==> src/rtl/traffic_light_ctrl.sv <==
`default_nettype none
// ============================================================================
// Module   : traffic_light_ctrl
// Brief    : Two-road six-phase light scheduler on a prescaled 1 s tick,
//            with countdown and pedestrian-request NS-green shortening.
// Revision : 1.0
// ============================================================================
module traffic_light_ctrl #(
    parameter logic [25:0] TICK_MAX    = 26'd50_000_000,
    parameter logic [7:0]  GREEN_NS_S  = 8'd20,
    parameter logic [7:0]  GREEN_EW_S  = 8'd10,
    parameter logic [7:0]  YELLOW_S    = 8'd3,
    parameter logic [7:0]  ALLRED_S    = 8'd1,
    parameter logic [7:0]  PED_SHORT_S = 8'd5
) (
    input  logic       clk,
    input  logic       rst,
    input  logic       en,
    input  logic       ped_req,
    output logic       tick,
    output logic [2:0] ns_light,
    output logic [2:0] ew_light,
    output logic [7:0] remain,
    output logic       ped_pending
);

    localparam logic [25:0] c_CNT_LAST = TICK_MAX - 26'd1;
    localparam logic [2:0]  c_RED      = 3'b100;
    localparam logic [2:0]  c_YELLOW   = 3'b010;
    localparam logic [2:0]  c_GREEN    = 3'b001;

    typedef enum logic [2:0] {
        S_NS_GREEN  = 3'd0,
        S_NS_YELLOW = 3'd1,
        S_ALLRED1   = 3'd2,
        S_EW_GREEN  = 3'd3,
        S_EW_YELLOW = 3'd4,
        S_ALLRED2   = 3'd5
    } state_t;

    state_t      r_state;
    logic [25:0] r_cnt;
    logic [7:0]  r_remain;
    logic [2:0]  r_ns_light;
    logic [2:0]  r_ew_light;
    logic        r_ped_pending;

    state_t      w_next_state;
    logic [7:0]  w_next_dur;
    logic [2:0]  w_next_ns;
    logic [2:0]  w_next_ew;
    logic        w_tick;
    logic        w_advance;
    logic        w_shorten;
    logic        w_enter_ew;

    // Reset gate keeps tick low while reset is held, even when TICK_MAX is 1.
    assign w_tick     = en && !rst && (r_cnt == c_CNT_LAST);
    assign w_advance  = w_tick && (r_remain == 8'd1);
    assign w_shorten  = en && (r_state == S_NS_GREEN) && r_ped_pending
                        && (r_remain > PED_SHORT_S);
    assign w_enter_ew = w_advance && (r_state == S_ALLRED1);

    always_comb begin
        w_next_state = S_NS_GREEN;
        w_next_dur   = GREEN_NS_S;
        w_next_ns    = c_GREEN;
        w_next_ew    = c_RED;
        case (r_state)
            S_NS_GREEN: begin
                w_next_state = S_NS_YELLOW;
                w_next_dur   = YELLOW_S;
                w_next_ns    = c_YELLOW;
                w_next_ew    = c_RED;
            end
            S_NS_YELLOW: begin
                w_next_state = S_ALLRED1;
                w_next_dur   = ALLRED_S;
                w_next_ns    = c_RED;
                w_next_ew    = c_RED;
            end
            S_ALLRED1: begin
                w_next_state = S_EW_GREEN;
                w_next_dur   = GREEN_EW_S;
                w_next_ns    = c_RED;
                w_next_ew    = c_GREEN;
            end
            S_EW_GREEN: begin
                w_next_state = S_EW_YELLOW;
                w_next_dur   = YELLOW_S;
                w_next_ns    = c_RED;
                w_next_ew    = c_YELLOW;
            end
            S_EW_YELLOW: begin
                w_next_state = S_ALLRED2;
                w_next_dur   = ALLRED_S;
                w_next_ns    = c_RED;
                w_next_ew    = c_RED;
            end
            default: begin
                w_next_state = S_NS_GREEN;
                w_next_dur   = GREEN_NS_S;
                w_next_ns    = c_GREEN;
                w_next_ew    = c_RED;
            end
        endcase
    end

    always_ff @(posedge clk or posedge rst) begin
        if (rst) begin
            r_cnt <= 26'd0;
        end else if (en) begin
            r_cnt <= (r_cnt == c_CNT_LAST) ? 26'd0 : r_cnt + 26'd1;
        end
    end

    always_ff @(posedge clk or posedge rst) begin
        if (rst) begin
            r_state       <= S_NS_GREEN;
            r_remain      <= GREEN_NS_S;
            r_ns_light    <= c_GREEN;
            r_ew_light    <= c_RED;
            r_ped_pending <= 1'b0;
        end else begin
            // A new request in the serving cycle outranks the clear.
            if (ped_req) begin
                r_ped_pending <= 1'b1;
            end else if (w_enter_ew) begin
                r_ped_pending <= 1'b0;
            end

            // Shortening needs remain > PED_SHORT_S >= 1, so it never meets an advance.
            if (w_shorten) begin
                r_remain <= PED_SHORT_S;
            end else if (w_advance) begin
                r_state    <= w_next_state;
                r_remain   <= w_next_dur;
                r_ns_light <= w_next_ns;
                r_ew_light <= w_next_ew;
            end else if (w_tick) begin
                r_remain <= r_remain - 8'd1;
            end
        end
    end

    assign tick        = w_tick;
    assign ns_light    = r_ns_light;
    assign ew_light    = r_ew_light;
    assign remain      = r_remain;
    assign ped_pending = r_ped_pending;

endmodule
`default_nettype wire

==> config.mk <==
export PLATFORM = ihp-sg13g2
export DESIGN_NAME = traffic_light_ctrl
export DESIGN_NICKNAME = d
export VERILOG_FILES = /design/src/rtl/traffic_light_ctrl.sv
export SDC_FILE = /design/constraint.sdc
export NUM_CORES = 1
export LEC_CHECK = 0
export BUFFER_PORTS_ARGS = -buffer_cell sg13g2_buf_2
export CAP_MARGIN = 20
export CORE_MARGIN = 17
export CORE_UTILIZATION = 58
export CTS_CLUSTER_DIAMETER = 200
export CTS_CLUSTER_SIZE = 7
export DETAILED_ROUTE_END_ITERATION = 12
export PLACE_DENSITY = 0.84
export SLEW_MARGIN = 15
export SYNTH_ARGS = -nofsm -noshare
export SYNTH_HDL_FRONTEND = slang
export SYNTH_SLANG_ARGS = --single-unit
==> constraint.sdc <==
create_clock -name clk -period 1.6 [get_ports clk]
set_clock_uncertainty 0.05 [all_clocks]
set_input_delay 0.08 -clock clk [delete_from_list [all_inputs] [get_ports clk]]
set_output_delay 0.08 -clock clk [all_outputs]
set_load 0.02 [all_outputs]
# == Word level (Yosys, flattened, before mapping) ==
# Cells that the tools add are included.
# totals
latch_bits,0
romBits,0
n_memories,0
word_cells,41
output_inout_bits,16
reg_bits,44
ram_bits,0
# op_classes
n_bitwise,1
muxes,10
n_mul,0
reduce_logical,15
div,0
addsub,2
shift,0
eq_ne,6
magnitude_cmp,1
# op_table
op,n
"adder 26 x 1 -> 26 bit, second input constant",1
"== test 26 bit, second input constant",1
2-to-1 mux 26 bit,1
2-to-1 mux 8 bit,3
case mux 3 bit (5 select lines),1
case mux 5 bit (3 select lines),1
case mux 3 bit (2 select lines),2
"== test 8 x 1 -> 1 bit, second input constant",1
"greater-than comparator 8 x 3 -> 1 bit, second input constant",1
"subtractor 8 x 1 -> 8 bit, second input constant",1
logical AND 1 bit,7
"== test 3 x 2 -> 1 bit, second input constant",2
OR reduction 2 bit,2
OR reduction 4 bit,1
"== test 3 x 1 -> 1 bit, second input constant",1
"== test 3 bit, second input constant",1
zero test 3 bit,1
nonzero test 3 bit,1
2-to-1 mux 1 bit,2
AND reduction 2 bit,1
nonzero test 2 bit,1
zero test 1 bit,1
inverter 1 bit,1

# == Logic depth before layout (Yosys ltp) ==
# Gate-level depths: netlist (run 1).
# depth
ltp_word,7
depth_mapped,7

# == Least setup slack after synthesis (run 1) ==
# No wires, ideal clock.
# synth_timing
path_kind,register to register
start,reg r_cnt[0]
end,"reg r_remain[2], in the netlist remain[2]"
setup_ps,119
setup_slack_ps,188
path_stages_with_launch,8
arrival_time_ps,1243
t_required_ps,1431
period_less_slack_ps,1412
path_buffers,1
cell_sequence,dfrbpq_1 > nand4_1 > buf_4 > nor4_2 > nand3_1 > inv_4 > mux2_2 > a21o_1
# synth_via
elab_chain_len,5
# synth_rtl
item,line_no,text
start: declaration,42,logic [25:0] r_cnt;
start signal: assignment,113,r_cnt <= (r_cnt == c_CNT_LAST) ? 26'd0 : r_cnt + 26'd1;
== test 26 bit *,58,assign w_tick = en && !rst && (r_cnt == c_CNT_LAST);
logical AND 1 bit *,58,
via tick,20,"output logic tick,"
logical AND 1 bit,59,assign w_advance = w_tick && (r_remain == 8'd1);
2-to-1 mux 8 bit,135,end else if (w_advance) begin
2-to-1 mux 8 bit,133,if (w_shorten) begin
end signal: assignment,137,r_remain <= w_next_dur;
end signal: assignment,141,r_remain <= r_remain - 8'd1;
end: declaration,43,logic [7:0] r_remain;
# Mark *: on every way through the listed nets, which the timed path passes. The rest lies on a longest branch.
# A chain may end at the register's enable or synchronous reset.

# == Worst setup path in the final report (run 1) ==
# layout_timing
start,reg r_cnt[1]
end,out tick
# layout_via
elab_chain_len,2
# layout_rtl
item,line_no
== test 26 bit,58
logical AND 1 bit,58
end: declaration,20
# No other way between the ends.

==> results.cfg, run 1 <==
[timing]
worst_slew_pin_slew_ns = 0.2837
maxClockFrequency_mhz = 675.3
worst_hold_slack_ns = 0.02401
drv_fanout = 0
layout_setup_ws_ns = 0.1191
finalHoldViolCount = 0
setup_viol = 0
drv_slew = 0
fin_crit_ns = 1.481
slew_headroom = 0.8869
min_period_over_period = 0.9256

[clock_tree]
cts.htree.levels = 3
numCtsBuffers = 9
clk_pin_slew_ns = 0.04
cts_tree = built
cts_root_buf = buf_4
cts.sinks = 44
clockBufferDepth = 2
clk_latency_ns = 0.23

[power_and_ir_drop]
peakVddDrop_mv = 14.24
leakagePower_nw = 145.2
power.density_nw_per_um2 = 485.0

[grt]
grt_pass1_vias = 1835
grt_pass1_wl_um = 10970
antenna_found_initial = 0
overflow = 0
grt_max_degree = 9
grt_usage = 0.07038

[critical_path]
worstSetupStartpoint = r_cnt[1]
ff2ff_path_depth = 7
cpPeakStageDelay_ns = 0.22
cp_slowest_cell = dfrbpq_1
r2r_setup_slack_ns = 0.16
critPathLaunchType = flop
critPathMaxFanout = 8
crit_family = simple AND/OR/NAND/NOR gates
cp_data_arrival_time_ns = 1.35
regToRegEndpoint = remain[6]
worstPathRequired_ns = 1.47
cpMostUsedCell = buf_2
cp.depth = 7
worstPathCellList = nand4_1, buf_2, nor4_2, nand3_1, inv_4, buf_1, buf_2
crit_buf_inv = 4
endpoint_kind = output pin
cp-endpoint = tick
r2r-start = r_cnt[1]
crit_type = reg -> out

[drt]
drt-total-wl_um = 6546
ant_nets = 0
drtIter0Drc = 82
drc = 0
drt-vias-per-instance = 6.310
firstDrtPassIters = 4
wire_per_inst_um = 22.57
vias = 1830

[cells_and_area]
antenna_cells = 0
final_util = 0.6973
area_delta_synth_final_pct = 12.49
drive_gt1_frac = 0.1379
nNetsFinal = 292
fill_cells = 329
final-instance-count-excl-fill = 290

[yosys]
mappedNetlistArea_um2 = 4110
synth_comb_area_leader = simple AND/OR/NAND/NOR gates
ys_warn_count = 1
syn-instance-count = 235
avgSynthCellArea_um2 = 17.49
synth_xor_area_frac = 0.08830
synth_seq_cells = 44
synth_compound_area_frac = 0.06313
yosys.cell_types.count = 30
synth-simple-area-share = 0.2817
syn-num-nets = 239
yosysSeqAreaShare = 0.5245
muxShareOfSynthArea = 0.01810

[floorplanning]
die_w_um = 118.2
taps = 0
pin_count = 20
die_y_um = 118.2
core-area_um2 = 6630
row_count = 21
start_util = 0.6199
dieArea_um2 = 13970

[place]
io_buffers = 19
place_ws_ns = 0.06628
place_inst = 269
place_congestion = 0.4355
place_hpwl_um = 4832

[job]
cap_violations = 0

[status]
status = finished clean

[hold_path]
hold_path.class = in -> reg
-- state kept, by name (all words and copies together), names as in the netlist --
register,cells
r_state,3
r_cnt,26
remain,8
ped_pending,1
ns_light,3
ew_light,3
-- layout make-up --
cell class	instances	area [µm²]	area share
inverters	9	54.43	0.01177
clock buffers	9	130.6	0.02826
multi-input cells	177	1854	0.4011
clock inverters	4	21.77	0.004710
repair buffers	47	404.6	0.08752
flip-flops and latches	44	2157	0.4666
-- cell usage in the layout (no fill, tap or decap), types with 9 or more instances in the layout --
cell	n
inv_1	12
xnor2_1	16
xor2_1	9
buf_2	25
o21ai_1	15
buf_1	20
dfrbpq_1	43
buf_4	9
nand4_1	10
nand2_1	20
nand3_1	16
nor2_1	24
nand2b_1	9
-- power breakdown --
part           switching [mW]  internal [mW]  total [mW]
clock network           0.238          0.214       0.452
logic                  0.0647         0.0678       0.132
registers              0.0609           1.60        1.66
-- worst min-delay path by stage --
| stage | cells past startpoint | start | slack, ns | endpoint |
|---|---|---|---|---|
| floorplan | 1 | en | 0.11 | r_cnt[0] |
| global placement | 3 | ped_req | 0.21 | ped_pending |
| detailed placement | 3 | ped_req | 0.21 | ped_pending |
| CTS | 3 | en | 0.02 | r_cnt[2] |
| global route | 3 | en | 0.009 | r_cnt[2] |
| finish | 3 | en | 0.02 | r_cnt[1] |
-- synth_stat cells, drive strengths merged --
cell type / n / area share
dfrbpq: 44 / 0.52
nor2: 24 / 0.042
nand2: 20 / 0.035
nand3: 16 / 0.035
xnor2: 16 / 0.057
o21ai: 15 / 0.033
nand4: 10 / 0.026
nor4: 10 / 0.032
inv: 9 / 0.013
nand2b: 9 / 0.020
xor2: 9 / 0.032
a21oi: 8 / 0.018
nor2b: 7 / 0.015
and4: 6 / 0.021
buf: 5 / 0.011
a21o: 4 / 0.012
mux2: 4 / 0.018
nand3b: 4 / 0.012
and3: 3 / 0.0093
nor3: 3 / 0.0066
or2: 3 / 0.0066
or3: 3 / 0.0093
or4: 2 / 0.0075
and2: 1 / 0.0022
-- layer usage --
metal	wire length [µm]	GRT usage
Metal2	3685	0.1862
Metal3	2687	0.1055
Metal5	0	0
Metal4	173	0
-- tightest hold or removal path, stage by stage --
cell and delay [ns]:
buf_2 0.08, nand2_1 0.05, xnor2_1 0.06
-- stage by stage --
step / area [µm²] / TNS [ns] / power [mW]
6_report: 4623 / 0 / 2.242
5_1_grt: 4623 / -0.01043 / 2.325
4_1_cts: 4583 / 0 / 2.242
3_5_place_dp: 4389 / 0 / 1.796
3_3_place_gp: 4389 / 0 / 1.786
2_1_floorplan: 4110 / 0 / 1.753
-- what timing repair did --
action                     4_1_cts  5_1_grt
setup endpoints to repair        1       18
gates resized for setup          0        1
setup buffers                    1        5
pin swaps                        2        4
hold endpoints to repair         2        0
hold buffers                     2        0
-- cells by family (layout without fill, tap and decap cells) --
family	Yosys count	in the layout
mux	4	4
flops	44	44
buf+inv	14	69
simple gates	121	121
xor+xnor	25	25
compound gates	27	27
Power figures use the tool's default switching activity.
==> run 2, diff against run 1 <==
RECOVER_POWER = 50   (was unset)
==> run 2 against run 1 <==
  * Critical path depth is the same
  * Cell area down 0.35%
  * Largest power group unchanged
  * Routed wire length about the same
  * Critical endpoint unchanged
==> results.cfg, run 2 (synthesized netlist as in run 1, its figures left out) <==
[status]
status = finished clean

[cells_and_area]
final-instance-count-excl-fill = 290
area_delta_synth_final_pct = 12.10
multiInputGateArea_um2 = 1854
nNetsFinal = 292
final_common_cell = dfrbpq_1
mostFrequentLayoutCells = 43 x dfrbpq_1, 29 x buf_1, 24 x nor2_1, 20 x nand2_1
top_register = r_cnt
final_util = 0.6949
largest_register_ffs = 26
seqCellArea_um2 = 2157
postLayoutCellArea_um2 = 4607
fill_cells = 332
drive_gt1_frac = 0.1069
antenna_cells = 0

[floorplanning]
die_y_um = 118.2
pin_count = 20
start_util = 0.6199
row_count = 21
die_w_um = 118.2
taps = 0
core-area_um2 = 6630
dieArea_um2 = 13970

[grt]
grt_pass1_vias = 1835
antenna_found_initial = 0
overflow = 0
grt_max_degree = 9
grt_pass1_wl_um = 10970
grt_usage = 0.07038

[critical_path]
cpPeakStageDelay_ns = 0.22
critPathLaunchType = flop
crit_buf_inv = 4
critPathMaxFanout = 8
worstPathCellList = nand4_1, buf_2, nor4_2, nand3_1, inv_4, buf_1, buf_2
cp_data_arrival_time_ns = 1.36
worstPathRequired_ns = 1.47
cpMostUsedCell = buf_2
cp.depth = 7
ff2ff_path_depth = 9
crit_family = simple AND/OR/NAND/NOR gates
cp_slowest_cell = dfrbpq_1
endpoint_kind = output pin
crit_type = reg -> out

[drt]
firstDrtPassIters = 4
vias = 1825
drt-vias-per-instance = 6.293
drt-total-wl_um = 6547
ant_nets = 0
drc = 0
wire_per_inst_um = 22.58
drtIter0Drc = 84

[hold_path]
hold-path-cell-count = 3
hold_path.class = in -> reg

[place]
place_hpwl_um = 4832
dpl-instance-area_um2 = 4389
place_congestion = 0.4355
place_ws_ns = 0.06628
place_inst = 269
io_buffers = 19

[clock_tree]
cts_tree = built
cts_root_buf = buf_4
clockBufferDepth = 2
clk_pin_slew_ns = 0.04
numCtsBuffers = 9
clk_latency_ns = 0.23
cts.sinks = 44
cts.htree.levels = 3

[timing]
worst_hold_slack_ns = 0.02397
slew_headroom = 0.8885
fin_crit_ns = 1.486
setup_viol = 0
worst_slew_pin_slew_ns = 0.2796
layout_setup_ws_ns = 0.1136
drv_fanout = 0
finalHoldViolCount = 0
maxClockFrequency_mhz = 672.8
drv_slew = 0
tns_ns = 0
min_period_over_period = 0.9290

[job]
cap_violations = 0

[power_and_ir_drop]
power.total_mw = 2.241
power.density_nw_per_um2 = 486.4
peakVddDrop_mv = 14.23
leakagePower_nw = 145.3
-- run 2: worst paths after layout --
path | start | endpoint | slack [ns]
min reg2reg | ns_light[1] | ns_light[1] | 0.23
max in group asynchronous | rst | r_cnt[23] | 0.86
max reg2reg | r_cnt[1] | r_cnt[17] | 0.16
min in group asynchronous | rst | r_cnt[8] | 0.13
min | en | r_cnt[1] | 0.02
max | r_cnt[1] | tick | 0.11
-- run 2: layout make-up --
cell class,count,share of cell area
Sequential cell,44,0.4683
Clock buffer,9,0.02836
Inverter,9,0.01182
Clock inverter,4,0.004726
Multi-Input combinational cell,177,0.4025
Timing Repair Buffer,47,0.08429
-- run 2: tightest hold or removal path, stage by stage --
cell	delay (ns)
buf_2	0.08
nand2_1	0.05
xnor2_1	0.06
-- run 2: repair_timing --
action / 4_1_cts / 5_1_grt
hold endpoints to repair: 2 / 0
resized for setup: 0 / 1
setup endpoints to repair: 1 / 18
hold buffers: 2 / 0
setup buffers: 1 / 5
pin swaps: 2 / 4
-- run 2: routing by layer --
metal   share of wire  vias up  wire length, µm  global-route usage
Metal5              0        -                0                   0
Metal4          0.025        0              162                   0
Metal3           0.41       45             2682              0.1055
Metal2           0.57      811             3702              0.1862
Metal1              -      969                -                   -
-- run 2: power by group --
group          internal [mW]  switching (mW)  total, mW
clock                  0.214           0.237      0.451
sequential              1.60          0.0609       1.66
combinational         0.0670          0.0648      0.132
total                   1.88           0.362       2.24
==> run 3, diff against run 2 <==
BUFFER_PORTS_ARGS = unset   (was -buffer_cell sg13g2_buf_2)
DONT_BUFFER_PORTS = 1   (was unset)
PLACE_DENSITY = 0.81   (was 0.84)
==> run 3 against run 2 <==
  * Register-to-register slack about the same
  * Critical path depth stayed put
  * Flip-flop and latch count unchanged
  * First-iteration DRC count grew 42%
  * Final cell count is 7.6% lower
  * Clock power up 2%
  * Non-clock buffer count down 22
  * Die area did not move
  * Sequential power barely moved
  * Global-route usage is 0.43 points lower
  * Routed wire length fell by 5.4%
  * Largest cell class unchanged
  * Highest routed layer is now Metal5
==> results.cfg, run 3 (synthesized netlist as in run 1, its figures left out) <==
[grt]
grt_max_degree = 9
grt.busiest_layer = Metal2
grt_usage = 0.06605
globalRoutemetal3Util = 0.09577
grt_use_metal4 = 0.001021
antenna_found_initial = 0
grt_pass1_vias = 1749
overflow = 0
grt_pass1_wl_um = 10400
metal2_usage = 0.1781

[hold_path]
hold_path.class = in -> reg

[cells_and_area]
multiInputGateArea_um2 = 1854
largest_register_ffs = 26
postLayoutCellArea_um2 = 4422
top_register = r_cnt
antenna_cells = 0
final_common_cell = dfrbpq_1
mostFrequentLayoutCells = 44 x dfrbpq_1, 24 x nor2_1, 20 x nand2_1, 20 x buf_1
seqCellArea_um2 = 2156
nNetsFinal = 270
area_delta_synth_final_pct = 7.594
fill_cells = 313
drive_gt1_frac = 0.06343

[clock_tree]
cts_root_buf = buf_4
cts.sinks = 44
numCtsBuffers = 9
cts_tree = built
clockBufferDepth = 2
clk_pin_slew_ns = 0.04
cts_resized = 0
clk_latency_ns = 0.23
cts.htree.levels = 3

[place]
place_hpwl_um = 4640
dpl-instance-area_um2 = 4222
io_buffers = 0
place_congestion = 0.4355
place_ws_ns = 0.08706

[timing]
worst_hold_slack_ns = 0.02523
fin_crit_ns = 1.439
drv_fanout = 0
min_period_over_period = 0.8995
drv_slew = 0
setup_viol = 0
layout_setup_ws_ns = 0.1608
rsz0062_at_grt = no
tns_ns = 0
slew_headroom = 0.8747
maxClockFrequency_mhz = 694.8
worst_slew_pin_slew_ns = 0.3142
finalHoldViolCount = 0

[critical_path]
crit_type = reg -> reg
critPathLaunchType = flop
critPathMaxFanout = 8
endpoint_kind = flop
worstPathRequired_ns = 1.67
cp_data_arrival_time_ns = 1.51

[drt]
vias = 1726
drc = 0
firstDrtPassIters = 4
drt-vias-per-instance = 6.440
drtIter0Drc = 119
ant_nets = 0
drt-total-wl_um = 6191
wire_per_inst_um = 23.10

[power_and_ir_drop]
power.density_nw_per_um2 = 503.4
peakVddDrop_mv = 8.747
power.total_mw = 2.226
leakagePower_nw = 158.4

[floorplanning]
dieArea_um2 = 13970
core-area_um2 = 6630
die_y_um = 118.2
die_w_um = 118.2
taps = 0
row_count = 21
start_util = 0.6199
pin_count = 20

[status]
status = finished clean

[job]
cap_violations = 0
[run 3: cell count changes in the layout (fill, tap and decap cells not counted), sizes merged]
cell  delta
buf     -22
[run 3: area by class of cell]
class	instances	area share
multi-input cells	177	0.4194
repair buffers	25	0.04637
clock inverters	4	0.004924
clock buffers	9	0.02954
inverters	9	0.01231
flip-flops and latches	44	0.4875
[run 3: layer usage]
| layer | part of all wire | wire length (µm) | vias to the layer above |
|---|---|---|---|
| Metal5 | 0.0015 | 9 | - |
| Metal4 | 0.025 | 152 | 4 |
| Metal3 | 0.43 | 2656 | 34 |
| Metal2 | 0.54 | 3373 | 766 |
| Metal1 | - | - | 922 |
[run 3: path summary, 6_finish.rpt]
path	startpoint	to	slack, ns	cells after the start
max	r_cnt[0]	remain[2]	0.16	7
min	en	r_cnt[4]	0.03	3
max reg2reg	r_cnt[0]	remain[2]	0.16	7
min reg2reg	r_cnt[2]	r_cnt[2]	0.25	1
max in group asynchronous	rst	r_cnt[3]	0.88	3
min in group asynchronous	rst	remain[3]	0.10	1
[run 3: report_power, final]
part           total, mW  switching, mW  internal, mW
Clock              0.458          0.243         0.214
Sequential          1.65         0.0547          1.59
Combinational      0.120         0.0628        0.0571
[run 3: what timing repair did]
| action | 4_1_cts | 5_1_grt |
|---|---|---|
| setup endpoints to repair | 0 | 5 |
| setup buffers | 0 | 2 |
| hold endpoints to repair | 4 | 0 |
| hold buffers | 2 | 0 |
[run 3: through the flow]
stage / utilization / std cells
3_3_place_gp: 0.6368 / 251
5_1_grt: 0.6669 / 268
6_report: 0.6669 / 268
4_1_cts: 0.6648 / 266
2_1_floorplan: - / 235
3_5_place_dp: 0.6368 / 251
[run 3: worst max-delay path, stage by stage (launching register included)]
cell and delay (ns):
dfrbpq_1 0.23, nand4_1 0.20, nor4_2 0.17, buf_2 0.13, nand3_1 0.15, inv_4 0.10, mux2_2 0.19, a21o_1 0.11
